## src/rtl/rx_data_path.sv

```systemverilog
// UART receive data path: shift register, frame remap by format, and sticky status flags.
// Sequencing (btu/start/done) comes from the separate receive control block.
module rx_data_path (
  input  logic       clk,
  input  logic       rst,
  input  logic       rx,
  input  logic       btu,
  input  logic       start,
  input  logic       done,
  input  logic       eight,
  input  logic       pen,
  input  logic       ohel,
  input  logic       read_rx,
  output logic [7:0] rx_data,
  output logic       rxrdy,
  output logic       perr,
  output logic       ferr,
  output logic       ovf
);

  logic [9:0] sr;
  logic [7:0] data_remap;
  logic       par_bit;
  logic       stop_bit;
  logic       par_err;
  logic       frame_err;

  // Bits enter at the top, so a short frame leaves its first data bit higher up in sr.
  always_comb begin
    data_remap = 8'h00;
    par_bit    = 1'b0;
    case ({eight, pen})
      2'b11: begin
        data_remap = sr[7:0];
        par_bit    = sr[8];
      end
      2'b10: data_remap = sr[8:1];
      2'b01: begin
        data_remap = {1'b0, sr[7:1]};
        par_bit    = sr[8];
      end
      default: data_remap = {1'b0, sr[8:2]};
    endcase
  end

  assign stop_bit  = sr[9];
  assign par_err   = pen & (par_bit ^ (^data_remap) ^ ohel);
  assign frame_err = ~stop_bit;

  // The start-bit centre btu arrives with start=1 and must not shift.
  always_ff @(posedge clk or posedge rst) begin
    if (rst) begin
      sr <= 10'd0;
    end else if (done) begin
      sr <= 10'd0;
    end else if (btu && !start) begin
      sr <= {rx, sr[9:1]};
    end
  end

  always_ff @(posedge clk or posedge rst) begin
    if (rst) begin
      rx_data <= 8'h00;
    end else if (done) begin
      rx_data <= data_remap;
    end
  end

  // A read coincident with done clears the old flags before the new frame's flags apply.
  always_ff @(posedge clk or posedge rst) begin
    if (rst) begin
      rxrdy <= 1'b0;
      perr  <= 1'b0;
      ferr  <= 1'b0;
      ovf   <= 1'b0;
    end else if (done) begin
      rxrdy <= 1'b1;
      perr  <= (perr & ~read_rx) | par_err;
      ferr  <= (ferr & ~read_rx) | frame_err;
      ovf   <= (ovf | rxrdy) & ~read_rx;
    end else if (read_rx) begin
      rxrdy <= 1'b0;
      perr  <= 1'b0;
      ferr  <= 1'b0;
      ovf   <= 1'b0;
    end
  end

endmodule

```

## config.mk

```make
export PLATFORM = ihp-sg13g2
export DESIGN_NAME = rx_data_path
export DESIGN_NICKNAME = d
export VERILOG_FILES = /design/src/rtl/rx_data_path.sv
export SDC_FILE = /design/constraint.sdc
export NUM_CORES = 1
export LEC_CHECK = 0
export ABC_AREA = 1
export ABC_CLOCK_PERIOD_IN_PS = 1200
export CAP_MARGIN = 25
export CORE_UTILIZATION = 45
export DETAILED_ROUTE_END_ITERATION = 10
export DONT_BUFFER_PORTS = 1
export GPL_ROUTABILITY_DRIVEN = 0
export GPL_TIMING_DRIVEN = 0
export PLACE_DENSITY_LB_ADDON = 0.15
export SETUP_SLACK_MARGIN = 0.1
export SLEW_MARGIN = 30
export SYNTH_ARGS = -nofsm -noshare
export SYNTH_HDL_FRONTEND = slang
export SYNTH_SLANG_ARGS = --single-unit
export TNS_END_PERCENT = 20
```

## constraint.sdc

```tcl
create_clock -name clk -period 1.2 [get_ports clk]
set_clock_uncertainty 0.1 [all_clocks]
set_input_delay 0.06 -clock clk [delete_from_list [all_inputs] [get_ports clk]]
set_output_delay 0.06 -clock clk [all_outputs]
set_load 0.005 [all_outputs]
```

Word-level counts from Yosys, hierarchy flattened
Cells that the tools add are included.

word-level totals
  flip-flop bits (word level) = 22
  latch bits = 0
  bits in writable memories = 0
  bits in read-only memories = 0
  input bits = 10
  word-level logic and storage cells = 35
  memories = 0

cells by class
  add/subtract/negate cells = 0
  $mul = 0
  divide/modulo/power cells = 0
  order comparisons = 0
  equality and inequality tests = 3
  shift operators = 0
  multiplexer cells = 9
  bitwise logic cells = 11
  reduce and logical (&&, ||, !) cells = 6

operators by type and width
  operator            number
  $pmux 8 s3          1
  $mux 10             2
  $reduce_xor 8->1    1
  $mux 1              6
  $and 1x1->1         4
  $eq 2x2->1 const B  2
  $reduce_bool 2->1   2
  $or 1x1->1          3
  $eq 2x1->1 const B  1
  $not 1->1           2
  $reduce_or 2->1     1
  $xor 1x1->1         2
  $logic_and 1x1->1   1
  $logic_not 1->1     1

Depth between registers and ports, before layout
Gate-level depths: netlist of the first run.

  depth in word-level cells = 8
  gate-level depth with buffers = 15
  depth with buffers taken out = 14

Worst setup path before layout of the first run
Ideal clock, no wire load.

  path kind = in2reg
  from = input eight
  to = register perr
  library setup time = 119 ps
  arrival time = 792 ps
  data required time = 981 ps
  slack = 189 ps
  cell stages on the path = 15
  buffers on the path = 1
  path through = buf_16 nor2_2 nand2_1 nand2_1 inv_1 nand2_1 nand2_1 nand2_1 nand2_2 nand2_1 nand2b_2 nand2_1 nand2b_1 nand3_1 nand2_1

on the way
  word-level cells in the longest chain between the ends = 8

ends and longest elaborated chain
  element                                               line    source
  start, declared                                       10      input logic eight,
  $eq 2x1->1 / $eq 2x2->1 (equally long branches)       32      case ({eight, pen})
  $pmux 8 s3 / $reduce_or 2->1 (equally long branches)  -
  $reduce_xor 8->1 / $mux 1 (equally long branches)     47, 32
  $xor 1x1->1 (*) (2 in series)                         47      assign par_err = pen & (par_bit ^ (^data_remap) ^ ohel);
  $and 1x1->1 (*)                                       47
  $or 1x1->1 (*)                                        78      perr <= (perr & ~read_rx) | par_err;
  $mux 1 (*)                                            76      end else if (done) begin
  end signal, assigned                                  78
  end, declared                                         16      output logic perr,

Mark *: on every way between the ends. The rest lies on a longest branch, timed or not.
A chain may end at the register's enable or synchronous reset.

Worst setup path in the final report of the first run
  from = register sr[3]
  to = register perr

on the way
  word-level cells in the longest chain between the ends = 7

ends and longest elaborated chain
  element                    line  source
  start, declared            21    logic [9:0] sr;
  start signal, assigned     57    sr <= {rx, sr[9:1]};
  $pmux 8 s3                 32
  $reduce_xor 8->1           47
  $xor 1x1->1 (2 in series)  47
  $and 1x1->1                47
  $or 1x1->1                 78
  $mux 1                     76

No other way between the ends.

==> results of run 1 <==
-- how the worst min path moves through the flow --
stage / start / to / slack, ns / cells past startpoint
final: pen / perr / 0.03 / 5
after global routing: rst / rx_data[3] / 0.04 / 2
after CTS: pen / perr / 0.02 / 5
after detailed placement: read_rx / rxrdy / 0.05 / 1
after global placement: read_rx / rxrdy / 0.04 / 1
after floorplan: read_rx / rxrdy / 0.04 / 1
-- synth_stat cells --
cell	count
buf_1	2
a21oi_1	7
nand2_2	3
nand2_1	31
o21ai_1	13
xor2_1	2
nor2_2	6
inv_1	21
a21o_1	2
nor2b_1	2
dfrbpq_1	22
a22oi_1	1
nor2_1	18
buf_16	2
nand2b_1	1
mux2_1	3
nand2b_2	2
xnor2_1	5
nand3_1	6
nor3_1	3
-- sequential cells by signal, indices dropped and copies added (netlist names) --
signal / cells
sr: 10
rx_data: 8
ferr: 1
ovf: 1
perr: 1
rxrdy: 1
-- where the power goes --
group | switching, mW | internal [mW]
Combinational | 0.0582 | 0.0484
Clock | 0.162 | 0.158
Sequential | 0.0114 | 1.01
-- critical path: stages, from the launching register on --
cell,delay [ns]
dfrbpq_2,0.20
inv_4,0.04
nor3_2,0.03
nor2_1,0.06
nand2_1,0.07
nand2_2,0.05
nand3_1,0.11
nand2_1,0.07
nand2b_2,0.06
nand2_1,0.04
nand2b_1,0.06
nand3_1,0.04
nand2_1,0.06
-- cells by family (layout without fill, tap and decap cells) --
group           Yosys count  count (layout)  share of synthesized area [%]
compound gates           23              23                           9.62
xor+xnor                  7               7                           4.49
buf+inv                  25              53                           9.70
flops                    22              22                           47.6
mux                       3               3                           2.41
simple gates             72              72                           26.1
-- cell type report --
cell class | count | area (um^2)
clock buffer | 5 | 72.6
sequential | 22 | 1090
inverter | 21 | 131
fill | 282 | 2170
buffer | 4 | 105
clock inverter | 2 | 10.9
timing repair buffer | 21 | 201
multi-input combinational | 105 | 1020
-- repair_timing --
action / 4_1_cts / 5_1_grt
setup buffers: 5 / 3
gates resized for setup: 15 / 14
hold buffers: 4 / 0
pin swaps: 10 / 17
setup endpoints to repair: 1 / 4
hold endpoints to repair: 7 / 0
-- layer usage --
metal | up-vias | wire length, um | global-route usage, % | share of wire, %
Metal5 | - | 0 | 0 | 0
Metal4 | 0 | 68 | 0 | 1.7
Metal1 | 549 | - | - | -
Metal3 | 15 | 1650 | 8.21 | 42
Metal2 | 465 | 2230 | 13.8 | 56
-- per-stage QoR --
stage	TNS, ns	hold slack, ns
floorplan	0	0.0413
finish	0	0.0297
CTS	0	0.0217
detailed placement	-0.175	0.0472
global placement	0	0.0431
global route	-0.0131	0.0373
==> flow_metrics.tcl, run 1 <==
set metrics [dict create \
    outcome "completed" \
    dr.pass1.iters 4 \
    finalNonFillerCells 180 \
    cp_data_required_time_ns 1.17 \
    timing.final.crit_share_pct 93.1 \
    grt_max_degree 9 \
    via_count 1029 \
    grt_pass1_wl_mm 6.46 \
    cts_made_buffers 5 \
    crit_path_start_kind "register" \
    die_area_um2 11200 \
    htreeDepth 2 \
    dp.cells 161 \
    routed_via_density 5.72 \
    synth_top_area_share_pct 47.6 \
    drv_fanout 0 \
    rsz0062_at_grt "yes" \
    p_per_area_nw_per_um2 553 \
    r2r-start "sr[3]" \
    r2r_cells 12 \
    yosysSeqAreaShare_pct 47.6 \
    die_height_um 106 \
    fin_util_pct 54.7 \
    routedWlPerCell_um 21.9 \
    ant_nets 0 \
    fin_crit_ns 1.12 \
    cp.arrival_ns 1.09 \
    cp_max_fo 4 \
    peakVddDrop_mv 8.97 \
    crit_start "sr[3]" \
    drt-initial-drc-count 50 \
    tightestPinTransition_ns 0.245 \
    final_common_cell "nand2_1" \
    finalPower_mw 1.45 \
    path_class "reg2reg" \
    ys_types 20 \
    maxCapViolCount 0 \
    grt_pass1_vias 1093 \
    max_slew_margin_pct 90.2 \
    finalInstanceArea_um2 2630 \
    chipWidth_um 106 \
    p_leak_nw 148 \
    r2r-end "perr" \
    fmax_ghz 0.895 \
    port_buffers 0 \
    ios 22 \
    dp_slack_ns -0.175 \
    antenna_cells 0 \
    mostFrequentLayoutCells "nand2_1 (24), inv_1 (18), dfrbpq_1 (16)" \
    drt-total-wl_mm 3.94 \
    layout-drive-gt1-share_pct 25.6 \
    cts_tree "built" \
    endpoint "perr" \
    syn2layout_area_growth_pct 16.1 \
    clk_pin_slew_worst_paths_ns 0.04 \
    fin_nets 190 \
    synth_seq_cells 22 \
    drc_errors 0 \
    core_um2 4800 \
    post_dp_cell_area_um2 2330 \
    tap_cells 0 \
    initial_core_util_pct 47.1 \
    syn_inst 152 \
    clk_latency_ns 0.19 \
    cts_root_buf "buf_4" \
    slew_viol_final 0 \
    grt_overflow 0 \
    hold_class "in2reg" \
    reg2reg_slack_ns 0.08 \
    syn_nets 162 \
    synth_warnings 1 \
    synthTopCellsByArea "dfrbpq_1 (48%), nand2_1 (9.9%), nor2_1 (5.8%)" \
    hpwlAfterDp_mm 2.93 \
    syn_area_per_cell_um2 14.9 \
    yosysTopAreaCell "dfrbpq_1" \
    final_hold_viol_count 0 \
    crit_path_end_kind "register" \
    setup_violations 0 \
    grtUsageTotal_pct 5.33 \
    setup_ws_ns 0.0828 \
    rows 18 \
    antenna_found_initial 0 \
    netlist_area_um2 2260 \
    cts.sinks 22 \
    cts_buffer_depth 2 \
]
No activity file was read; power rests on OpenSTA's default activity.
==> run 2: changes to the inputs <==
--- a/config.mk
+++ b/config.mk
@@ -6,7 +6,7 @@
 export NUM_CORES = 1
 export LEC_CHECK = 0
 export ABC_AREA = 1
-export ABC_CLOCK_PERIOD_IN_PS = 1200
+export ABC_CLOCK_PERIOD_IN_PS = 1100
 export CAP_MARGIN = 25
 export CORE_UTILIZATION = 45
 export DETAILED_ROUTE_END_ITERATION = 10
@@ -15,6 +15,7 @@
 export GPL_TIMING_DRIVEN = 0
 export PLACE_DENSITY_LB_ADDON = 0.15
 export SETUP_SLACK_MARGIN = 0.1
+export SKIP_LAST_GASP = 1
 export SLEW_MARGIN = 30
 export SYNTH_ARGS = -nofsm -noshare
 export SYNTH_HDL_FRONTEND = slang
==> constraint.sdc (replaced) <==
create_clock -name clk -period 1.1 [get_ports clk]
set_clock_uncertainty 0.1 [all_clocks]
set_input_delay 0.11 -clock clk [delete_from_list [all_inputs] [get_ports clk]]
set_output_delay 0.11 -clock clk [all_outputs]
set_load 0.005 [all_outputs]
==> run 2 against run 1 <==
  * Sequential cell count is the same
  * Power grew 8.8%
  * Utilization increased by 0.57 points
  * Via count decreased by 1.1%
  * Fmax rose by 3.7%
  * Cell count rose by 4.4%
  * Sequential share of layout area is 0.49 points lower
  * Clock-buffer cell count did not move
  * Clock power grew 9.7%
  * Critical path type unchanged
  * Critical endpoint unchanged
  * Largest cell class unchanged
  * Highest routed layer unchanged
==> flow_metrics.tcl, run 2 (synthesis gave the netlist of run 1 again) <==
set metrics [dict create \
    p_leak_nw 151 \
    setup_ws_ns 0.0224 \
    tap_cells 0 \
    drc_errors 0 \
    fmax_ghz 0.928 \
    max_slew_margin_pct 90.1 \
    reg2reg_slack_ns 0.02 \
    crit_path_end_kind "register" \
    hold-path-endpoint "rx_data[6]" \
    outcome "completed" \
    grt_overflow 0 \
    grt_max_degree 9 \
    clk_pin_slew_worst_paths_ns 0.05 \
    cts_tree "built" \
    max_flop_register "sr" \
    tightestPinTransition_ns 0.249 \
    ant_nets 0 \
    multi_input_area_um2 998 \
    nFillCells 260 \
    drt-initial-drc-count 66 \
    fin_nets 198 \
    worstHoldPathCells 2 \
    htreeDepth 2 \
    rows 18 \
    via_count 1018 \
    hpwlAfterDp_mm 2.96 \
    reg_top3 "sr: 10 flops, rx_data: 8 flops" \
    drt-total-wl_mm 3.86 \
    fin_crit_ns 1.08 \
    grtUsageTotal_pct 5.17 \
    drv_fanout 0 \
    r2r_cells 8 \
    die_area_um2 11200 \
    antenna_cells 0 \
    cts_made_buffers 5 \
    p_per_area_nw_per_um2 595 \
    p_seq_share_pct 70.8 \
    final_common_cell "buf_1" \
    rsz0062_at_grt "yes" \
    syn2layout_area_growth_pct 17.3 \
    ios 22 \
    peakVddDrop_mv 7.08 \
    r2r-end "perr" \
    sw_frac_of_total_pct 15.9 \
    port_buffers 0 \
    r2r-start "sr[4]" \
    routed_via_density 5.41 \
    timing.final.crit_share_pct 98.0 \
    switchingPower_mw 0.252 \
    dp_slack_ns -0.316 \
    cts_root_buf "buf_4" \
    slew_viol_final 0 \
    chipWidth_um 106 \
    dr.pass1.iters 4 \
    cp_max_fo 4 \
    crit_path_start_kind "register" \
    grt_pass1_wl_mm 6.26 \
    pwr-share-comb_pct 6.9 \
    antenna_found_initial 0 \
    cp_data_required_time_ns 1.07 \
    core_um2 4800 \
    clk_latency_ns 0.19 \
    maxCapViolCount 0 \
    die_height_um 106 \
    routedWlPerCell_um 20.6 \
    p_int_mw 1.33 \
    finalPower_mw 1.58 \
    mostFrequentLayoutCells "buf_1 (27), nand2_1 (25), nor2_1 (17), dfrbpq_1 (17), inv_1 (16)" \
    initial_core_util_pct 47.1 \
    grt_pass1_vias 1037 \
    cts.sinks 22 \
    cp.arrival_ns 1.05 \
    cts_buffer_depth 2 \
    largest_register_ffs 10 \
    final_hold_viol_count 0 \
    setup_violations 0 \
    path_class "reg2reg" \
    register_area_um2 1090 \
    layout-drive-gt1-share_pct 21.3 \
    hold_class "in2reg" \
    min_from "done" \
    clkPwrFrac_pct 22.2 \
]
==> run 2: cell count changes in the layout (fill, tap and decap cells not counted), sizes merged <==
| cell | delta |
|---|---|
| buf | +10 |
| dlygate4sd3 | -2 |
==> run 2: area by class of cell <==
| type | instances | area share [%] |
|---|---|---|
| clock buffer | 5 | 2.73 |
| sequential | 22 | 40.9 |
| multi-input combinational | 105 | 37.6 |
| timing repair buffer | 29 | 9.30 |
| clock inverter | 2 | 0.410 |
| buffer | 4 | 3.96 |
| inverter | 21 | 5.06 |
==> run 2: power groups by stage <==
| stage | Clock [mW] | Combinational, mW | Sequential (mW) |
|---|---|---|---|
| final | 0.351 | 0.110 | 1.12 |
| after floorplan | 0 | 0.0737 | 1.13 |
| after global placement | 0 | 0.0852 | 1.13 |
| after CTS | 0.366 | 0.110 | 1.12 |
| after detailed placement | 0 | 0.0966 | 1.13 |
| after global routing | 0.391 | 0.121 | 1.12 |
==> run 2: worst max path at each step <==
| stage | startpoint | endpoint | slack [ns] | cells past startpoint |
|---|---|---|---|---|
| after global routing | sr[1] | perr | -0.09 | 11 |
| final | sr[4] | perr | 0.02 | 8 |
| after detailed placement | pen | perr | -0.32 | 14 |
| after global placement | eight | perr | -0.06 | 9 |
| after CTS | sr[3] | perr | 0.02 | 11 |
| after floorplan | pen | perr | 0.04 | 12 |
==> run 2: what timing repair did <==
action	CTS	global route
hold buffers	2	0
hold endpoints to repair	5	0
pin swaps	17	2
gates resized for setup	23	0
setup endpoints to repair	1	3
setup buffers	18	0
==> run 2: stage by stage <==
step                      instances  utilization, %  hold slack, ns  setup TNS [ns]  instance area [um^2]
after floorplan                 152               -          0.0913               0                  2270
after global placement          152            47.3          0.0926         -0.0621                  2270
after global routing            188            55.3          0.0323          -0.102                  2650
after detailed placement        161            48.6          0.0973          -0.326                  2340
after CTS                       188            55.3          0.0303               0                  2650
final                           188            55.3          0.0352               0                  2650
==> run 2: critical path: stages, from the launching register on <==
cell and delay, ns:
dfrbpq_1 0.20, inv_2 0.05, o21ai_1 0.11, nor2_2 0.07, xnor2_1 0.10, xnor2_1 0.12
nand2b_1 0.09, nand3_1 0.07, nand2_1 0.04
==> run 2: layer usage <==
metal   global-route usage (%)  part of all wire [%]  wire (um)  vias up
Metal2                    14.0                    58       2240      441
Metal4                       0                   1.3         51        0
Metal3                    7.52                    41       1580       13
Metal5                       0                     0          0        -
Metal1                       -                     -          -      564
==> run 3: changes to the inputs <==
--- a/config.mk
+++ b/config.mk
@@ -6,7 +6,7 @@
 export NUM_CORES = 1
 export LEC_CHECK = 0
 export ABC_AREA = 1
-export ABC_CLOCK_PERIOD_IN_PS = 1100
+export ABC_CLOCK_PERIOD_IN_PS = 1380
 export CAP_MARGIN = 25
 export CORE_UTILIZATION = 45
 export DETAILED_ROUTE_END_ITERATION = 10
==> constraint.sdc (replaced) <==
create_clock -name clk -period 1.38 [get_ports clk]
set_clock_uncertainty 0.1 [all_clocks]
set_input_delay 0.138 -clock clk [delete_from_list [all_inputs] [get_ports clk]]
set_output_delay 0.138 -clock clk [all_outputs]
set_load 0.005 [all_outputs]
==> run 3 against run 2 <==
  * Critical path depth up 4
  * Sequential power shrank 20%
  * Register-to-register slack gained 0.22 ns
  * Sequential share of layout area grew 2.5 points
  * First-iteration DRC count unchanged
  * Largest cell class unchanged
==> flow_metrics.tcl, run 3 (synthesis gave the netlist of run 1 again) <==
set metrics [dict create \
    outcome "completed" \
    grt_pass1_vias 1087 \
    cp_data_required_time_ns 1.35 \
    hpwlAfterDp_mm 2.93 \
    clk_latency_ns 0.19 \
    cts.sinks 22 \
    routedWlPerCell_um 21.6 \
    finalNonFillerCells 173 \
    grt_overflow 0 \
    ant_nets 0 \
    cpPeakStageDelay_ns 0.13 \
    layout-drive-gt1-share_pct 16.2 \
    final_hold_viol_count 0 \
    nFillCells 285 \
    cts_buffer_depth 2 \
    slew_viol_final 0 \
    dr.pass1.iters 4 \
    path_class "in2reg" \
    grt_pass1_wl_mm 6.24 \
    drt-initial-drc-count 66 \
    antenna_cells 0 \
    maxCapViolCount 0 \
    cp_cell_sequence "buf_16 -> buf_4 -> xnor2_1 -> buf_2 -> nor2_1 -> nand2b_2 -> xnor2_1 -> nand2b_2 -> nand2_1 -> nand2b_1 -> nand3_1 -> nand2_1" \
    setup_violations 0 \
    wl_metal2_mm 2.11 \
    ios 22 \
    peakVddDrop_mv 4.33 \
    tightestPinTransition_ns 0.240 \
    port_buffers 0 \
    p_per_area_nw_per_um2 504 \
    cp_num_buf_inv 3 \
    p_leak_nw 155 \
    drv_fanout 0 \
    tap_cells 0 \
    cp_max_fo 8 \
    crit_path_start_kind "input pin" \
    cp.arrival_ns 1.12 \
    grtUsageTotal_pct 5.15 \
    route.metal3.wl_mm 1.60 \
    path_delay_family "simple AND/OR/NAND/NOR gates" \
    crit_path_end_kind "register" \
    wl_metal4_um 33 \
    core_um2 4800 \
    multi_input_area_um2 976 \
    setup_ws_ns 0.233 \
    chipWidth_um 106 \
    fin_crit_ns 1.15 \
    slowest_stage "nand2b_2" \
    finalPower_mw 1.26 \
    hold_class "in2reg" \
    htreeDepth 2 \
    drt-total-wl_mm 3.74 \
    fmax_ghz 0.872 \
    cts_tree "built" \
    dp.cells 161 \
    routed_via_density 5.69 \
    mostFrequentLayoutCells "nand2_1 (29), inv_1 (21), dfrbpq_1 (19)" \
    via_count 984 \
    max_slew_margin_pct 90.4 \
    initial_core_util_pct 47.1 \
    clk_pin_slew_worst_paths_ns 0.04 \
    fin_nets 183 \
    rsz0062_at_grt "no" \
    die_area_um2 11200 \
    drc_errors 0 \
    dp_slack_ns -0.0725 \
    register_area_um2 1080 \
    rows 18 \
    die_height_um 106 \
    whs_ns 0.0688 \
    grt_max_degree 9 \
    syn2layout_area_growth_pct 10.3 \
    largest_register_ffs 10 \
    cts_made_buffers 5 \
    antenna_found_initial 0 \
    setup_tns_ns 0 \
    max_flop_register "sr" \
    final_common_cell "nand2_1" \
    cts_root_buf "buf_4" \
    timing.final.crit_share_pct 83.1 \
    reg_top3 "sr: 10 flops, rx_data: 8 flops" \
]
==> run 3: cell types whose count changed in the layout (fill, tap and decap cells not counted), moves of 2 or more <==
cell | previous run | this run
inv_2 | 5 | 2
dfrbpq_1 | 17 | 19
dfrbpq_2 | 5 | 3
inv_4 | 2 | 0
inv_1 | 16 | 21
nand2_2 | 9 | 5
buf_1 | 27 | 12
nand2_1 | 25 | 29
==> run 3: through the flow <==
stage | instance area [um^2] | util [%]
4_1_cts | 2440 | 50.9
5_1_grt | 2490 | 52.0
3_5_place_dp | 2330 | 48.5
2_1_floorplan | 2260 | -
6_report | 2490 | 52.0
3_3_place_gp | 2260 | 47.1
==> run 3: layer usage <==
metal	part of all wire (%)	GRT usage [%]	up-vias
Metal5	0	0	-
Metal2	56	13.0	440
Metal1	-	-	534
Metal3	43	8.18	10
Metal4	0.88	0	0
==> run 3: area by class of cell <==
type	instances	area share, %
Inverter	21	4.73
Clock buffer	5	2.91
Buffer	4	4.22
Timing Repair Buffer	14	5.16
Multi-Input combinational cell	105	39.1
Clock inverter	2	0.436
Sequential cell	22	43.4
==> run 3: path summary, 6_finish.rpt <==
check / from / to / slack (ns) / depth (start not counted)
hold reg to reg: sr[9] / ferr / 0.18 / 1
max in group asynchronous: rst / sr[0] / 0.75 / 3
setup reg to reg: sr[1] / perr / 0.24 / 12
min in group asynchronous: rst / rx_data[3] / 0.12 / 2
hold / removal: done / rx_data[6] / 0.07 / 2
setup / recovery: pen / perr / 0.23 / 12
==> run 3: timing repair <==
item                                   in CTS  in global routing
hold buffers                                2                  0
endpoints found under the hold margin       4                  0
setup buffers                               0                  3
setup endpoints to repair                   0                  1
resized for setup                           0                 10
==> run 3: power breakdown <==
group / internal, mW / total [mW] / switching, mW
clock network: 0.138 / 0.280 / 0.142
logic: 0.0378 / 0.0861 / 0.0483
registers: 0.881 / 0.891 / 0.00986
total: 1.06 / 1.26 / 0.200
